==> config.mk <==
export PLATFORM = asap7
export DESIGN_NAME = dcf77_sync_ctrl
export DESIGN_NICKNAME = d
export VERILOG_FILES = /design/src/rtl/dcf77_sync_ctrl.sv
export SDC_FILE = /design/constraint.sdc
export NUM_CORES = 1
export LEC_CHECK = 0
export BUFFER_PORTS_ARGS = -buffer_cell BUFx4_ASAP7_75t_R
export CAP_MARGIN = 10
export CORE_UTILIZATION = 25
export CORNER = BC
export CTS_BUF_LIST = BUFx8_ASAP7_75t_R
export DETAILED_ROUTE_END_ITERATION = 16
export GPL_ROUTABILITY_DRIVEN = 0
export PLACE_DENSITY_LB_ADDON = 0.2
export SLEW_MARGIN = 5
export SYNTH_ARGS = -nofsm -noshare
export SYNTH_HDL_FRONTEND = slang
export SYNTH_SLANG_ARGS = --single-unit
==> constraint.sdc <==
# times in ps, capacitances in fF
create_clock -name clk -period 742 [get_ports clk]
set_input_delay 148.4 -clock clk [delete_from_list [all_inputs] [get_ports clk]]
set_output_delay 148.4 -clock clk [all_outputs]
set_load 2 [all_outputs]
==> src/rtl/dcf77_sync_ctrl.sv <==
// dcf77_sync_ctrl: DCF77 frame plausibility/lock controller with sync strobe; optional statistics via DCF77_SYNC_STATS_EN
module dcf77_sync_ctrl #(
  parameter int REQUIRED_MATCHES = 2,
  parameter int HOLDOVER_MIN = 60,
  parameter int FRAME_TIMEOUT = 6100
) (
  input  logic       clk,
  input  logic       reset_n,
  input  logic       clk_en,
  input  logic       frame_valid,
  input  logic [7:0] frame_year,
  input  logic [7:0] frame_month,
  input  logic [7:0] frame_day,
  input  logic [7:0] frame_hour,
  input  logic [7:0] frame_minute,
  input  logic [2:0] frame_day_of_week,
  output logic       dcf77_sync,
  output logic [7:0] sync_year,
  output logic [7:0] sync_month,
  output logic [7:0] sync_day,
  output logic [7:0] sync_hour,
  output logic [7:0] sync_minute,
  output logic [2:0] sync_day_of_week,
  output logic       locked,
  output logic       holdover,
  output logic [15:0] good_frames,
  output logic [15:0] rejected_frames
);
  typedef enum logic [1:0] {UNLOCKED, CANDIDATE, LOCKED, HOLDOVER} state_t;
  typedef struct packed {
    logic [7:0] year;
    logic [7:0] month;
    logic [7:0] day;
    logic [2:0] dow;
    logic [7:0] hour;
    logic [7:0] minute;
  } stamp_t;
  localparam stamp_t RESET_STAMP = '{year: 8'h00, month: 8'h01, day: 8'h01, dow: 3'd1, hour: 8'h00, minute: 8'h00};
  localparam logic [2:0] MATCH_LIM = 3'(REQUIRED_MATCHES);
  localparam logic [7:0] MISS_LIM = 8'(HOLDOVER_MIN);
  localparam logic [12:0] TICK_LAST = 13'(FRAME_TIMEOUT - 1);
  localparam logic [12:0] TICK_RELOAD = 13'(FRAME_TIMEOUT - 6000);

  state_t state_q, state_d;
  stamp_t frame, ref_q, ref_d, sync_q, sync_d;
  logic [12:0] tick_q, tick_d;
  logic [2:0] match_q, match_d, match_inc;
  logic [7:0] miss_q, miss_d, miss_inc;
  logic dcf77_sync_q, dcf77_sync_d, locked_q, locked_d, holdover_q, holdover_d;
  logic timeout, issue, plausible, min_wrap, midnight;
  logic [7:0] exp_minute, exp_hour;

  assign frame = {frame_year, frame_month, frame_day, frame_day_of_week, frame_hour, frame_minute};
  assign timeout = clk_en && !frame_valid && tick_q == TICK_LAST;
  assign tick_d = frame_valid ? '0 : timeout ? TICK_RELOAD : clk_en ? tick_q + 13'd1 : tick_q;
  assign match_inc = match_q + 3'd1;
  assign miss_inc = miss_q + 8'd1;
  assign min_wrap = ref_q.minute == 8'h59;
  assign midnight = min_wrap && ref_q.hour == 8'h23;
  assign exp_minute = min_wrap ? 8'h00 :
                      ref_q.minute[3:0] == 4'd9 ? {ref_q.minute[7:4] + 4'd1, 4'd0} :
                      {ref_q.minute[7:4], ref_q.minute[3:0] + 4'd1};
  assign exp_hour = !min_wrap ? ref_q.hour : ref_q.hour == 8'h23 ? 8'h00 :
                    ref_q.hour[3:0] == 4'd9 ? {ref_q.hour[7:4] + 4'd1, 4'd0} :
                    {ref_q.hour[7:4], ref_q.hour[3:0] + 4'd1};
  assign plausible = frame.minute == exp_minute && frame.hour == exp_hour &&
                     (midnight || (frame.year == ref_q.year && frame.month == ref_q.month &&
                                   frame.day == ref_q.day && frame.dow == ref_q.dow));

  // lock state machine: candidate counting, lock, holdover and reference tracking
  always_comb begin
    state_d = state_q;
    match_d = match_q;
    miss_d = miss_q;
    ref_d = ref_q;
    issue = 1'b0;
    case (state_q)
      UNLOCKED: if (frame_valid) begin
        ref_d = frame;
        match_d = 3'd1;
        state_d = CANDIDATE;
      end
      CANDIDATE: if (frame_valid) begin
        ref_d = frame;
        match_d = plausible ? match_inc : 3'd1;
        if (plausible && match_inc == MATCH_LIM) begin
          state_d = LOCKED;
          miss_d = '0;
          issue = 1'b1;
        end
      end else if (timeout) state_d = UNLOCKED;
      default: if (frame_valid && plausible) begin
        ref_d = frame;
        miss_d = '0;
        state_d = LOCKED;
        issue = 1'b1;
      end else if (frame_valid || timeout) begin
        ref_d.hour = exp_hour;
        ref_d.minute = exp_minute;
        miss_d = miss_inc;
        state_d = miss_inc == MISS_LIM ? UNLOCKED : HOLDOVER;
      end
    endcase
  end

  // sync capture and strobe that lasts through the next clk_en cycle
  always_comb begin
    sync_d = issue ? frame : sync_q;
    dcf77_sync_d = issue ? 1'b1 : dcf77_sync_q && !clk_en;
    locked_d = state_d == LOCKED || state_d == HOLDOVER;
    holdover_d = state_d == HOLDOVER;
  end

  // state registers with synchronous active-low reset
  always_ff @(posedge clk) begin
    if (!reset_n) begin
      state_q <= UNLOCKED;
      tick_q <= '0;
      match_q <= '0;
      miss_q <= '0;
      ref_q <= RESET_STAMP;
      sync_q <= RESET_STAMP;
      dcf77_sync_q <= 1'b0;
      locked_q <= 1'b0;
      holdover_q <= 1'b0;
    end else begin
      state_q <= state_d;
      tick_q <= tick_d;
      match_q <= match_d;
      miss_q <= miss_d;
      ref_q <= ref_d;
      sync_q <= sync_d;
      dcf77_sync_q <= dcf77_sync_d;
      locked_q <= locked_d;
      holdover_q <= holdover_d;
    end
  end

  assign {sync_year, sync_month, sync_day, sync_day_of_week, sync_hour, sync_minute} = sync_q;
  assign dcf77_sync = dcf77_sync_q;
  assign locked = locked_q;
  assign holdover = holdover_q;

`ifdef DCF77_SYNC_STATS_EN
  logic [15:0] good_q, good_d, rej_q, rej_d;
  logic judged;
  assign judged = frame_valid && state_q != UNLOCKED;
  // saturating counts of frames judged against the reference
  always_comb begin
    good_d = good_q + {15'd0, judged && plausible && good_q != 16'hFFFF};
    rej_d = rej_q + {15'd0, judged && !plausible && rej_q != 16'hFFFF};
  end
  // statistics registers
  always_ff @(posedge clk) begin
    if (!reset_n) begin
      good_q <= '0;
      rej_q <= '0;
    end else begin
      good_q <= good_d;
      rej_q <= rej_d;
    end
  end
  assign good_frames = good_q;
  assign rejected_frames = rej_q;
`else
  assign good_frames = '0;
  assign rejected_frames = '0;
`endif
endmodule

=== After elaboration in Yosys (flattened, before gate mapping) ===
Index checks and enable logic that the tools add are counted.

* Register bits after elaboration: 115
* Bits in latches: 0
* Memory bits (writable): 0
* ROM bits: 0
* Input bits: 47
* Output and inout bits: 78
* Word-level logic and storage cells: 112
* Memories: 0

* Add/sub/neg operators: 7
* Multiply operators: 0
* Div/mod/pow operators: 0
* $lt $le $gt $ge: 0
* Equal/unequal tests: 20
* Shift operators: 0
* Mux-type cells: 34
* Bitwise gates (word level): 2
* Reductions and logical operators: 29

{| class="wikitable"
|+ Operators by type and width
! operator !! number
|-
| $mux 43 || 2
|-
| $mux 8 || 9
|-
| $eq 8x8->1 || 5
|-
| $mux 16 || 2
|-
| $mux 27 || 1
|-
| $add 4x1->4 const B || 4
|-
| $eq 8x6->1 const B || 2
|-
| $pmux 8 s2 || 1
|-
| $mux 2 || 7
|-
| $mux 7 || 2
|-
| $add 13x1->13 const B || 1
|-
| $eq 13x13->1 const B || 1
|-
| $logic_and 1x1->1 || 11
|-
| $mux 3 || 3
|-
| $add 8x1->8 const B || 1
|-
| $eq 4x4->1 const B || 2
|-
| $eq 8x7->1 const B || 1
|-
| $ne 2x2->1 const B || 3
|-
| $pmux 3 s2 || 1
|-
| $reduce_bool 2->1 || 3
|-
| $reduce_bool 3->1 || 2
|-
| $eq 2x2->1 const B || 2
|-
| $mux 1 || 4
|-
| $pmux 2 s2 || 1
|-
| 15 further kinds || 21
|}

=== Longest topological paths before layout ===
Gate-level depths: netlist of run 1.

* Depth after elaboration: 13
* Gate-level depth with buffers: 13
* Mapped depth without buffers: 9

=== Least setup slack after synthesis of run 1 ===
OpenSTA, ideal clock, no wires.

* Path kind: input -> register
* Start point: in frame_year[0]
* End point: reg ref_q[18] (netlist name)
* Setup time: 10.1 ps
* Arrival: 390.9 ps
* Required time: 731.9 ps
* Setup slack: 341.0 ps
* Stages: 11
* Buffers on the path: 2
* Path through: XOR2x2 AND4x1 AND4x1 AOI22x1 OR4x1 OR5x1 BUFx2 OA21x2 BUFx2 OR2x2 OA211x2

* Cells in the longest elaborated chain, start to end: 9

{| class="wikitable"
|+ Ends and longest elaborated chain
! element !! RTL line !! RTL
|-
| from (decl) || 11 || <nowiki>input logic [7:0] frame_year,</nowiki>
|-
| $eq 8x8->1 || 67 || <nowiki>(midnight || (frame.year == ref_q.year && frame.month == ref_q.month &&</nowiki>
|-
| $logic_and 1x1->1 (2 in a row) || 67 ||
|-
| $logic_and 1x1->1 || 68 || <nowiki>frame.day == ref_q.day && frame.dow == ref_q.dow));</nowiki>
|-
| $logic_or 1x1->1 || 67 ||
|-
| $logic_and 1x1->1 || 66 || <nowiki>assign plausible = frame.minute == exp_minute && frame.hour == exp_hour &&</nowiki>
|-
| $logic_and 1x1->1 || 92 || <nowiki>default: if (frame_valid && plausible) begin</nowiki>
|-
| $reduce_bool 2->1 (no line) || n/a ||
|-
| $reduce_and 2->1 (no line) || n/a ||
|-
| to (signal assigned) || 131 || <nowiki>ref_q <= ref_d;</nowiki>
|-
| to (decl) || 45 || <nowiki>stamp_t frame, ref_q, ref_d, sync_q, sync_d;</nowiki>
|}

No other way between the ends.
A chain may end at the register's enable or synchronous reset.

=== Final worst setup path of run 1 ===
* Start point: reg ref_q[0] (netlist name)
* End point: reg sync_q, in the netlist sync_hour[0]

* Cells in the longest elaborated chain, start to end: 10

{| class="wikitable"
|+ Ends and longest elaborated chain
! element !! RTL line !! RTL
|-
| $add 4x1->4 / $eq 4x4->1 (equally long branches) || 62, 61 ||
|-
| $mux 8 || 61 || <nowiki>ref_q.minute[3:0] == 4'd9 ? {ref_q.minute[7:4] + 4'd1, 4'd0} :</nowiki>
|-
| $mux 8 || 60 || <nowiki>assign exp_minute = min_wrap ? 8'h00 :</nowiki>
|-
| $eq 8x8->1 || 66 ||
|-
| $logic_and 1x1->1 || 66 ||
|-
| $logic_and 1x1->1 * || 66 ||
|-
| $logic_and 1x1->1 || 86 || <nowiki>if (plausible && match_inc == MATCH_LIM) begin</nowiki>
|-
| $mux 1 || 86 ||
|-
| $mux 1 || 83 || <nowiki>CANDIDATE: if (frame_valid) begin</nowiki>
|-
| $pmux 1 s2 * || 77 || <nowiki>case (state_q)</nowiki>
|-
| to (signal assigned) || 132 || <nowiki>sync_q <= sync_d;</nowiki>
|-
| to (decl) || 45 ||
|}

Mark *: on every way between the ends. The rest lies on a longest branch, timed or not.

==> summary.json, run 1 <==
{
  "sta": {
    "timing.fmax_ghz": 1.953,
    "setup_total_negative_slack_ps": 0,
    "timing.clock.skew_ps": 5.398,
    "post-route-min-period_ps": 512.1,
    "report.final.hold_viol_count": 0,
    "finalSetupViolations": 0,
    "period_share": 0.6901,
    "rsz0062_at_grt": "no",
    "max_slew.worst_pin.slew_ps": 198.7,
    "timing.max_slew.rel_slack": 0.3791,
    "final_max_slew_viol_count": 0
  },
  "synthesis": {
    "synth_area_um2": 96.74,
    "postSynthRegisterBits": 114,
    "post-synth-top-area-cell": "DFFHQNx1",
    "number_of_distinct_standard_cells_referenced_by_the_synthesized_netlist": 39,
    "ys_async_sr_fraction": 0,
    "synth_seq_area_share": 0.3436,
    "synth_top_area_share": 0.3436,
    "number_of_synthesis_warnings": 1,
    "synth.area.top_cells": "DFFHQNx1 (34%), OA211x2 (10%), NAND2x1 (6.3%), XOR2x2 (5.6%), INVx1 (5.2%)",
    "synth-main-ff-cell": "DFFHQNx1",
    "instance_count_of_the_mapped_netlist": 790,
    "mapped_avg_cell_area_um2": 0.1225,
    "post_synth_most_frequent_cells": "DFFHQNx1 (114), INVx1 (114), OA211x2 (84), NAND2x1 (70), BUFx2 (64)"
  },
  "clock_tree": {
    "clock_tree.buffer_depth": 2,
    "cts_resized": 0,
    "clkSinkCount": 114,
    "root_buffer": "BUFx8",
    "postCtsSetupRepairBufs": 0,
    "path_clk_slew_ps": 12,
    "cts.htree.levels": 4,
    "cts_tree": "done",
    "num_cts_buffers": 17,
    "insertion_delay_ps": 50,
    "cts-hold-fix-buffers": 0
  },
  "detailed_routing": {
    "post_drt_wl_per_cell_um": 2.250,
    "drt-initial-drc-count": 231,
    "total_via_count_in_the_routed_design": 6861,
    "detail_route.first_pass.iterations": 3,
    "wire_length_after_detailed_routing_um": 2288,
    "drc": 0,
    "route.detailed.vias_per_inst": 6.746,
    "drt.antenna.violating_nets": 0
  },
  "layout": {
    "antennaDiodeCount": 0,
    "fill_cells": 1751,
    "finish.net_count": 907,
    "fraction_of_final_layout_cells_with_drive_strength_greater_than_1": 0.4044,
    "synth_to_layout_area_growth_pct": 14.11,
    "final_core_utilization": 0.2897
  },
  "global_routing": {
    "grt_max_degree": 101,
    "wire_length_of_the_first_global_routing_pass_um": 3490,
    "grt_remaining_overflow": 0,
    "first_global_vias": 6424,
    "global_route.usage.total": 0.05880
  },
  "die": {
    "row_count": 72,
    "fp.dieArea_um2": 469.6,
    "fp.dieW_um": 21.67,
    "initial_utilization": 0.2539,
    "fp.dieH_um": 21.67,
    "num_io_pins": 125,
    "core_area_um2": 381.1
  },
  "critical_path": {
    "crit_path_end_kind": "flop",
    "data_arrival_time_of_the_worst_path_ps": 551,
    "crit_required_ps": 780,
    "critical_path_peak_fanout": 52,
    "worst_setup_path_category": "flop to flop",
    "critPathLaunchType": "flop"
  },
  "min_path": {
    "hold_path_class": "flop to flop"
  },
  "status": {
    "status": "complete, no violations"
  },
  "pwr": {
    "ir_worst_vdd_uv": 1356,
    "cellLeakagePower_nw": 72.31,
    "power.density_cell_area_nw_per_um2": 5023
  },
  "flow_run": {
    "cap_viol_max_count": 0
  },
  "place": {
    "dp_hpwl_um": 1593,
    "port_buffers": 92
  }
}
==> power by group <==
part           internal, mW  total (mW)  switching (mW)
Clock                 0.128       0.229           0.101
Sequential            0.238       0.246         0.00754
Combinational        0.0433      0.0795          0.0362
Total                 0.409       0.554           0.145
==> logic make-up (layout without fill, tap and decap cells) <==
| logic type | count (synthesis) | count (layout) | share of synthesized area |
|---|---|---|---|
| buffers and inverters | 189 | 241 | 0.1117 |
| flip-flops | 114 | 114 | 0.3436 |
| AND/OR/NAND/NOR | 255 | 255 | 0.2451 |
| XOR/XNOR | 56 | 56 | 0.09299 |
| AO/OA/AOI/OAI | 175 | 175 | 0.2062 |
| other | 1 | 32 | 0.0004521 |
==> critical path, cell delays in order (launching register included) <==
cell,delay (ps)
DFFHQNx1,65
INVx1,32
AND4x1,49
AND5x2,41
XNOR2x2,27
AO21x1,19
OR5x1,41
OR4x2,86
BUFx3,61
NAND2x1,16
OA211x2,21
==> per-layer routing <==
layer  global-route usage  up-vias  wire [um]
M7                      0        -          0
M4                0.02035       84        131
M3                 0.1119      295       1067
M2                 0.1349     3706       1011
M5                0.02038        0         78
M6                      0        0          0
M1                      -     2776          -
==> final timing paths <==
kind              startpoint      endpoint  slack (ps)  cells past startpoint
hold / removal    match_q[2]    match_q[2]          35                      1
setup reg to reg    ref_q[0]  sync_hour[0]         230                     10
hold reg to reg   match_q[2]    match_q[2]          35                      1
setup / recovery    ref_q[0]  sync_hour[0]         230                     10
==> flip-flops by register name (all words and copies together) (netlist names) <==
name	count
dcf77_sync	1
holdover	1
match_q	3
miss_q	8
ref_q	43
state_q	2
sync_day	8
sync_day_of_week	3
sync_hour	8
sync_minute	8
sync_month	8
sync_year	8
tick_q	13
==> per-stage QoR <==
stage               worst slack [ps]  cell area (um2)  total power [mW]  cells  hold WS [ps]
floorplan                      341.0            98.09            0.3181    821         34.02
finish                         229.9            110.4            0.5544   1017         35.10
global placement               220.7            106.1            0.3327    985         34.68
CTS                            255.7            110.4            0.5604   1017         35.34
global route                   240.7            110.4            0.5704   1017         36.96
detailed placement             219.7            106.1            0.3325    985         35.02
==> final cells by class <==
| type | count | area (um2) | area share |
|---|---|---|---|
| repair buffers | 93 | 9.477 | 0.08585 |
| well taps | 144 | 4.199 | 0.03804 |
| flip-flops and latches | 114 | 33.24 | 0.3011 |
| clock buffers | 20 | 3.499 | 0.03170 |
| inverters | 116 | 5.118 | 0.04636 |
| multi-input cells | 486 | 52.66 | 0.4771 |
| tie cells | 32 | 1.400 | 0.01268 |
| clock inverters | 12 | 0.7873 | 0.007132 |
==> layout by cell type, fill, tap and decap left out, types with 24 or more instances in the layout <==
cell type	count
TIELOx1	32
OR3x1	25
AND4x1	24
OA211x2	84
OR2x2	36
INVx1	116
NAND2x1	70
DFFHQNx1	114
XOR2x2	34
AND3x1	27
AO21x1	33
BUFx4	92
Power figures use the tool's default switching activity.
==> inputs of run 2 (changes only) <==
==> constraint.sdc (replaced) <==
# times in ps, capacitances in fF
create_clock -name clk -period 440 [get_ports clk]
set_input_delay 88 -clock clk [delete_from_list [all_inputs] [get_ports clk]]
set_output_delay 88 -clock clk [all_outputs]
set_load 2 [all_outputs]
==> summary.json, run 2 (synthesis results as in run 1) <==
{
  "layout": {
    "largest_reg_flops": {"value": 43, "change": "unchanged"},
    "leading_cell_types_in_the_layout_fill_and_taps_excluded": "INVx1 (114), DFFHQNx1 (114), BUFx4 (92)",
    "post-route-cell-area": {"value": 111.8, "unit": "um2", "change": "+1.3%"},
    "antennaDiodeCount": {"value": 0, "change": "unchanged"},
    "synth_to_layout_area_growth_pct": 15.55,
    "registers.top_by_ff_count": "ref_q",
    "finish.net_count": {"value": 921, "change": "+1.5%"},
    "fraction_of_final_layout_cells_with_drive_strength_greater_than_1": {"value": 0.4160, "change": "+0.01166"},
    "multiInputGateArea": {"value": 52.66, "unit": "um2", "change": "unchanged"},
    "area_used_by_sequential_logic_in_the_layout": {"value": 33.24, "unit": "um2", "change": "unchanged"},
    "biggestRegsByFlops": "ref_q: 43 flops, tick_q: 13 flops",
    "fill_cells": {"value": 1749, "change": "-0.11%"},
    "final_core_utilization": {"value": 0.2934, "change": "+0.003673"}
  },
  "die": {
    "fp.dieH": {"value": 21.67, "unit": "um", "change": "unchanged"},
    "fp.dieW": {"value": 21.67, "unit": "um", "change": "unchanged"},
    "row_count": {"value": 72, "change": "unchanged"},
    "core_area": {"value": 381.1, "unit": "um2", "change": "unchanged"},
    "fp.dieArea": {"value": 469.6, "unit": "um2", "change": "unchanged"},
    "initial_utilization": {"value": 0.2539, "change": "unchanged"},
    "num_io_pins": {"value": 125, "change": "unchanged"}
  },
  "critical_path": {
    "crit_path_end_kind": "flop",
    "critical_path_peak_fanout": {"value": 25, "change": "-52%"},
    "crit_required": {"value": 479, "unit": "ps", "change": "-301 ps"},
    "timing.rr.end": "sync_day[4]",
    "data_arrival_time_of_the_worst_path": {"value": 426, "unit": "ps", "change": "-124 ps"},
    "critPathLaunchType": "flop",
    "worst_setup_path_category": "flop to flop",
    "regToRegStartpoint": "ref_q[4]",
    "regToRegSetupSlack": {"value": 53, "unit": "ps", "change": "-177 ps"},
    "r2r.worst_path.cells": {"value": 10, "change": "unchanged"}
  },
  "clock_tree": {
    "num_cts_buffers": {"value": 17, "change": "unchanged"},
    "root_buffer": "BUFx8",
    "cts.htree.levels": {"value": 4, "change": "unchanged"},
    "cts-hold-fix-buffers": {"value": 0, "change": "unchanged"},
    "path_clk_slew": {"value": 12, "unit": "ps", "change": "about the same"},
    "cts_resized": {"value": 0, "change": "unchanged"},
    "clock_tree.buffer_depth": {"value": 2, "change": "unchanged"},
    "cts_tree": "done",
    "postCtsSetupRepairBufs": {"value": 0, "change": "unchanged"},
    "clkSinkCount": {"value": 114, "change": "unchanged"},
    "insertion_delay": {"value": 49, "unit": "ps", "change": "about the same"}
  },
  "detailed_routing": {
    "drt-initial-drc-count": {"value": 173, "change": "-25%"},
    "post_drt_wl_per_cell": {"value": 2.234, "unit": "um", "change": "-0.71%"},
    "drc": {"value": 0, "change": "unchanged"},
    "total_via_count_in_the_routed_design": {"value": 6956, "change": "+1.4%"},
    "wire_length_after_detailed_routing": {"value": 2303, "unit": "um", "change": "+0.66%"},
    "route.detailed.vias_per_inst": {"value": 6.747, "change": "about the same"},
    "drt.antenna.violating_nets": {"value": 0, "change": "unchanged"},
    "detail_route.first_pass.iterations": {"value": 6, "change": "+3"}
  },
  "sta": {
    "timing.fmax": {"value": 2.582, "unit": "GHz", "change": "+32%"},
    "report.final.hold_viol_count": {"value": 0, "change": "unchanged"},
    "post-route-min-period": {"value": 387.4, "unit": "ps", "change": "-124.7 ps"},
    "rsz0062_at_grt": "no",
    "final_max_slew_viol_count": {"value": 0, "change": "unchanged"},
    "timing.max_slew.rel_slack": {"value": 0.2602, "change": "-0.1189"},
    "timing.clock.skew": {"value": 4.079, "unit": "ps", "change": "-1.319 ps"},
    "finalSetupViolations": {"value": 0, "change": "unchanged"},
    "setup_total_negative_slack": {"value": 0, "unit": "ps", "change": "unchanged"},
    "max_slew.worst_pin.slew": {"value": 236.8, "unit": "ps", "change": "+38.06 ps"},
    "hold_ws": {"value": 35.18, "unit": "ps", "change": "+0.08460 ps"},
    "period_share": {"value": 0.8804, "change": "+0.1902"}
  },
  "global_routing": {
    "first_global_vias": {"value": 6432, "change": "+0.12%"},
    "wire_length_of_the_first_global_routing_pass": {"value": 3488, "unit": "um", "change": "about the same"},
    "global_route.usage.total": {"value": 0.05861, "change": "-0.0001823"},
    "grt_max_degree": {"value": 101, "change": "unchanged"},
    "grt_remaining_overflow": {"value": 0, "change": "unchanged"}
  },
  "pwr": {
    "ir_worst_vdd": {"value": 2666, "unit": "uV", "change": "+97%"},
    "power.density_cell_area": {"value": 8486, "unit": "nW/um2", "change": "+69%"},
    "cellLeakagePower": {"value": 74.18, "unit": "nW", "change": "+2.6%"},
    "totalPowerFinal": {"value": 0.9486, "unit": "mW", "change": "+71%"}
  },
  "status": {
    "status": "complete, no violations"
  },
  "place": {
    "dp_hpwl": {"value": 1635, "unit": "um", "change": "+2.6%"},
    "port_buffers": {"value": 92, "change": "unchanged"},
    "placedInstanceArea": {"value": 107.3, "unit": "um2", "change": "+1.2%"}
  },
  "flow_run": {
    "cap_viol_max_count": {"value": 0, "change": "unchanged"}
  },
  "min_path": {
    "worst_hold_startpoint": "match_q[2]",
    "worst_hold_path.endpoint": "match_q[2]",
    "hold_path_class": "flop to flop",
    "whs_path_depth": {"value": 1, "change": "unchanged"}
  }
}
run 2: area by class of cell:
cell class,instances,share of cell area
Multi-Input combinational cell,486,0.4711
Sequential cell,114,0.2974
Clock buffer,18,0.02817
Clock inverter,14,0.01174
Tie cell,32,0.01252
Tap cell,144,0.03756
Inverter,116,0.04578
Timing Repair Buffer,107,0.09573
run 2: worst max path at each step:
stage	depth (start not counted)	to	startpoint
after detailed placement	11	sync_day[4]	frame_month[0]
final	10	sync_day[4]	ref_q[4]
after CTS	10	sync_day[3]	ref_q[4]
after floorplan	11	sync_year[0]	ref_q[3]
after global routing	10	sync_month[1]	ref_q[4]
after global placement	11	sync_day[3]	frame_month[0]
run 2: where the power goes:
| group | switching (mW) | internal, mW | total (mW) | leakage, nW |
|---|---|---|---|---|
| clock network | 0.193 | 0.205 | 0.398 | 3.75 |
| registers | 0.0110 | 0.402 | 0.413 | 18.4 |
| logic | 0.0632 | 0.0744 | 0.138 | 52.0 |
| total | 0.267 | 0.681 | 0.949 | 74.2 |
run 2: critical path, cell delays in order (launching register included):
cell      delay [ps]
DFFHQNx1          52
INVx1             24
AND4x1            41
AND5x2            41
XNOR2x2           27
AO21x1            19
OR5x1             41
OR4x2             51
BUFx3             38
NAND2x1           13
OA211x2           21
run 2: routing by layer:
layer,up-vias,GRT usage,part of all wire,wire [um]
M4,81,0.02174,0.061,140
M2,3766,0.1350,0.45,1031
M3,304,0.1126,0.46,1068
M5,0,0.01673,0.027,63
M7,-,0,0,0
M1,2805,-,-,-
M6,0,0,0,0
run 2: per-stage QoR:
step	setup slack (ps)	instances
6_report	52.64	1031
2_1_floorplan	98.26	821
5_1_grt	44.91	1031
3_5_place_dp	47.91	999
4_1_cts	58.05	1031
3_3_place_gp	49.54	999
==> inputs of run 3 (changes only) <==
--- a/config.mk
+++ b/config.mk
@@ -9,7 +9,6 @@
 export CAP_MARGIN = 10
 export CORE_UTILIZATION = 25
 export CORNER = BC
-export CTS_BUF_LIST = BUFx8_ASAP7_75t_R
 export DETAILED_ROUTE_END_ITERATION = 16
 export GPL_ROUTABILITY_DRIVEN = 0
 export PLACE_DENSITY_LB_ADDON = 0.2
==> summary.json, run 3 (synthesis results as in run 1) <==
{
  "status": {
    "status": "complete, no violations"
  },
  "clock_tree": {
    "cts-hold-fix-buffers": {"value": 0, "change": "unchanged"},
    "insertion_delay": {"value": 63, "unit": "ps", "change": "+13 ps"},
    "clkSinkCount": {"value": 114, "change": "unchanged"},
    "cts_tree": "done",
    "root_buffer": "BUFx4",
    "postCtsSetupRepairBufs": {"value": 0, "change": "unchanged"},
    "num_cts_buffers": {"value": 17, "change": "unchanged"},
    "cts_resized": {"value": 0, "change": "unchanged"},
    "clock_tree.buffer_depth": {"value": 2, "change": "unchanged"},
    "path_clk_slew": {"value": 11, "unit": "ps", "change": "about the same"},
    "cts.htree.levels": {"value": 4, "change": "unchanged"}
  },
  "critical_path": {
    "crit_required": {"value": 492, "unit": "ps", "change": "+13 ps"},
    "path_cells": "INVx1 > AND4x1 > AND5x2 > XNOR2x2 > AO21x1 > OR5x1 > OR4x2 > BUFx3 > NAND2x1 > OA211x2",
    "critical_path_peak_fanout": {"value": 25, "change": "unchanged"},
    "crit_path_max_incr_delay": {"value": 52, "unit": "ps", "change": "about the same"},
    "data_arrival_time_of_the_worst_path": {"value": 442, "unit": "ps", "change": "+15 ps"},
    "critPathSlowestCell": "DFFHQNx1",
    "crit_path_end_kind": "flop",
    "critPathLaunchType": "flop",
    "worst_setup_path_category": "flop to flop"
  },
  "detailed_routing": {
    "total_via_count_in_the_routed_design": {"value": 6979, "change": "+0.33%"},
    "drt-initial-drc-count": {"value": 163, "change": "-5.8%"},
    "wire_length_after_detailed_routing": {"value": 2299, "unit": "um", "change": "-0.17%"},
    "post_drt_wl_per_cell": {"value": 2.230, "unit": "um", "change": "-0.17%"},
    "detail_route.first_pass.iterations": {"value": 6, "change": "unchanged"},
    "drt.antenna.violating_nets": {"value": 0, "change": "unchanged"},
    "drc": {"value": 0, "change": "unchanged"},
    "route.detailed.vias_per_inst": {"value": 6.769, "change": "+0.33%"}
  },
  "sta": {
    "timing.fmax": {"value": 2.567, "unit": "GHz", "change": "-0.57%"},
    "rsz0062_at_grt": "no",
    "final.setup.worst_slack": {"value": 50.42, "unit": "ps", "change": "-2.219 ps"},
    "timing.max_slew.rel_slack": {"value": 0.3002, "change": "+0.04008"},
    "report.final.hold_viol_count": {"value": 0, "change": "unchanged"},
    "period_share": {"value": 0.8854, "change": "+0.005042"},
    "max_slew.worst_pin.slew": {"value": 223.9, "unit": "ps", "change": "-12.83 ps"},
    "final_max_slew_viol_count": {"value": 0, "change": "unchanged"},
    "timing.clock.skew": {"value": 3.925, "unit": "ps", "change": "-0.1537 ps"},
    "setup_total_negative_slack": {"value": 0, "unit": "ps", "change": "unchanged"},
    "post-route-min-period": {"value": 389.6, "unit": "ps", "change": "+2.219 ps"},
    "finalSetupViolations": {"value": 0, "change": "unchanged"}
  },
  "layout": {
    "registers.top_by_ff_count": "ref_q",
    "synth_to_layout_area_growth_pct": 17.35,
    "leading_cell_types_in_the_layout_fill_and_taps_excluded": "INVx1 (114), DFFHQNx1 (114), BUFx4 (93)",
    "largest_reg_flops": {"value": 43, "change": "unchanged"},
    "multiInputGateArea": {"value": 52.66, "unit": "um2", "change": "unchanged"},
    "antennaDiodeCount": {"value": 0, "change": "unchanged"},
    "fill_cells": {"value": 1746, "change": "-0.17%"},
    "area_used_by_sequential_logic_in_the_layout": {"value": 33.24, "unit": "um2", "change": "unchanged"},
    "final_core_utilization": {"value": 0.2979, "change": "+0.004553"},
    "finish.net_count": {"value": 921, "change": "unchanged"},
    "fraction_of_final_layout_cells_with_drive_strength_greater_than_1": {"value": 0.4160, "change": "unchanged"},
    "biggestRegsByFlops": "ref_q: 43 flops, tick_q: 13 flops"
  },
  "die": {
    "fp.dieArea": {"value": 469.6, "unit": "um2", "change": "unchanged"},
    "num_io_pins": {"value": 125, "change": "unchanged"},
    "core_area": {"value": 381.1, "unit": "um2", "change": "unchanged"},
    "fp.dieH": {"value": 21.67, "unit": "um", "change": "unchanged"},
    "row_count": {"value": 72, "change": "unchanged"},
    "initial_utilization": {"value": 0.2539, "change": "unchanged"},
    "fp.dieW": {"value": 21.67, "unit": "um", "change": "unchanged"}
  },
  "min_path": {
    "hold_path_class": "flop to flop"
  },
  "pwr": {
    "ir_worst_vdd": {"value": 3324, "unit": "uV", "change": "+25%"},
    "power.density_cell_area": {"value": 9769, "unit": "nW/um2", "change": "+15%"},
    "cellLeakagePower": {"value": 76.30, "unit": "nW", "change": "+2.9%"}
  },
  "global_routing": {
    "global_route.usage.total": {"value": 0.05863, "change": "about the same"},
    "grt_remaining_overflow": {"value": 0, "change": "unchanged"},
    "grt_max_degree": {"value": 101, "change": "unchanged"},
    "wire_length_of_the_first_global_routing_pass": {"value": 3488, "unit": "um", "change": "unchanged"},
    "first_global_vias": {"value": 6454, "change": "+0.34%"}
  },
  "place": {
    "place_ws": {"value": 47.91, "unit": "ps", "change": "unchanged"},
    "port_buffers": {"value": 92, "change": "unchanged"},
    "dp_hpwl": {"value": 1635, "unit": "um", "change": "unchanged"}
  },
  "flow_run": {
    "cap_viol_max_count": {"value": 0, "change": "unchanged"}
  }
}
[run 3: cell count changes in the layout (fill, tap and decap cells not counted)]
cell	before	now
BUFx24	0	3
BUFx4f	0	1
BUFx8	18	0
INVx4	3	0
BUFx4	92	93
BUFx10	0	16
BUFx12	0	2
INVx2	3	1
[run 3: path summary, 6_finish.rpt]
check	from	end	slack (ps)	depth (start not counted)
hold / removal	match_q[2]	match_q[2]	35	1
setup reg to reg	ref_q[4]	sync_day[4]	50	10
hold reg to reg	match_q[2]	match_q[2]	35	1
setup / recovery	ref_q[4]	sync_day[4]	50	10
[run 3: metal layers]
layer	wire [um]	global-route usage	vias to the layer above
M1	-	-	2805
M2	1020	0.1348	3790
M3	1072	0.1129	298
M4	142	0.02125	86
M5	63	0.01724	0
M6	0	0	0
M7	0	0	-
[run 3: power by group]
part | total [mW] | switching, mW | internal [mW]
combinational | 0.138 | 0.0632 | 0.0743
clock | 0.559 | 0.202 | 0.357
sequential | 0.413 | 0.0109 | 0.402
total | 1.11 | 0.276 | 0.833
[run 3: layout make-up]
class,instances,share of cell area
tie,32,0.01233
inverter,116,0.04508
clock buffer,23,0.04637
sequential,114,0.2928
clock inverter,9,0.008220
timing repair buffer,107,0.09427
multi-input combinational,486,0.4639
tap,144,0.03699
[run 3: worst max-delay path: cells and delay by family (launching register included)]
| family | cells | cell delay [ps] |
|---|---|---|
| AO/OA/AOI/OAI | 2 | 40 |
| XOR/XNOR | 1 | 27 |
| buffers and inverters | 2 | 62 |
| flip-flops | 1 | 52 |
| AND/OR/NAND/NOR | 5 | 187 |
[run 3: per-stage QoR]
step	area [um2]	hold WS, ps	cells	total power, mW
6_report	113.5	35.19	1031	1.109
5_1_grt	113.5	37.22	1031	1.139
4_1_cts	113.5	35.45	1031	1.119
3_5_place_dp	107.3	35.12	999	0.5623
3_3_place_gp	107.3	34.67	999	0.5625
2_1_floorplan	98.09	34.02	821	0.5363
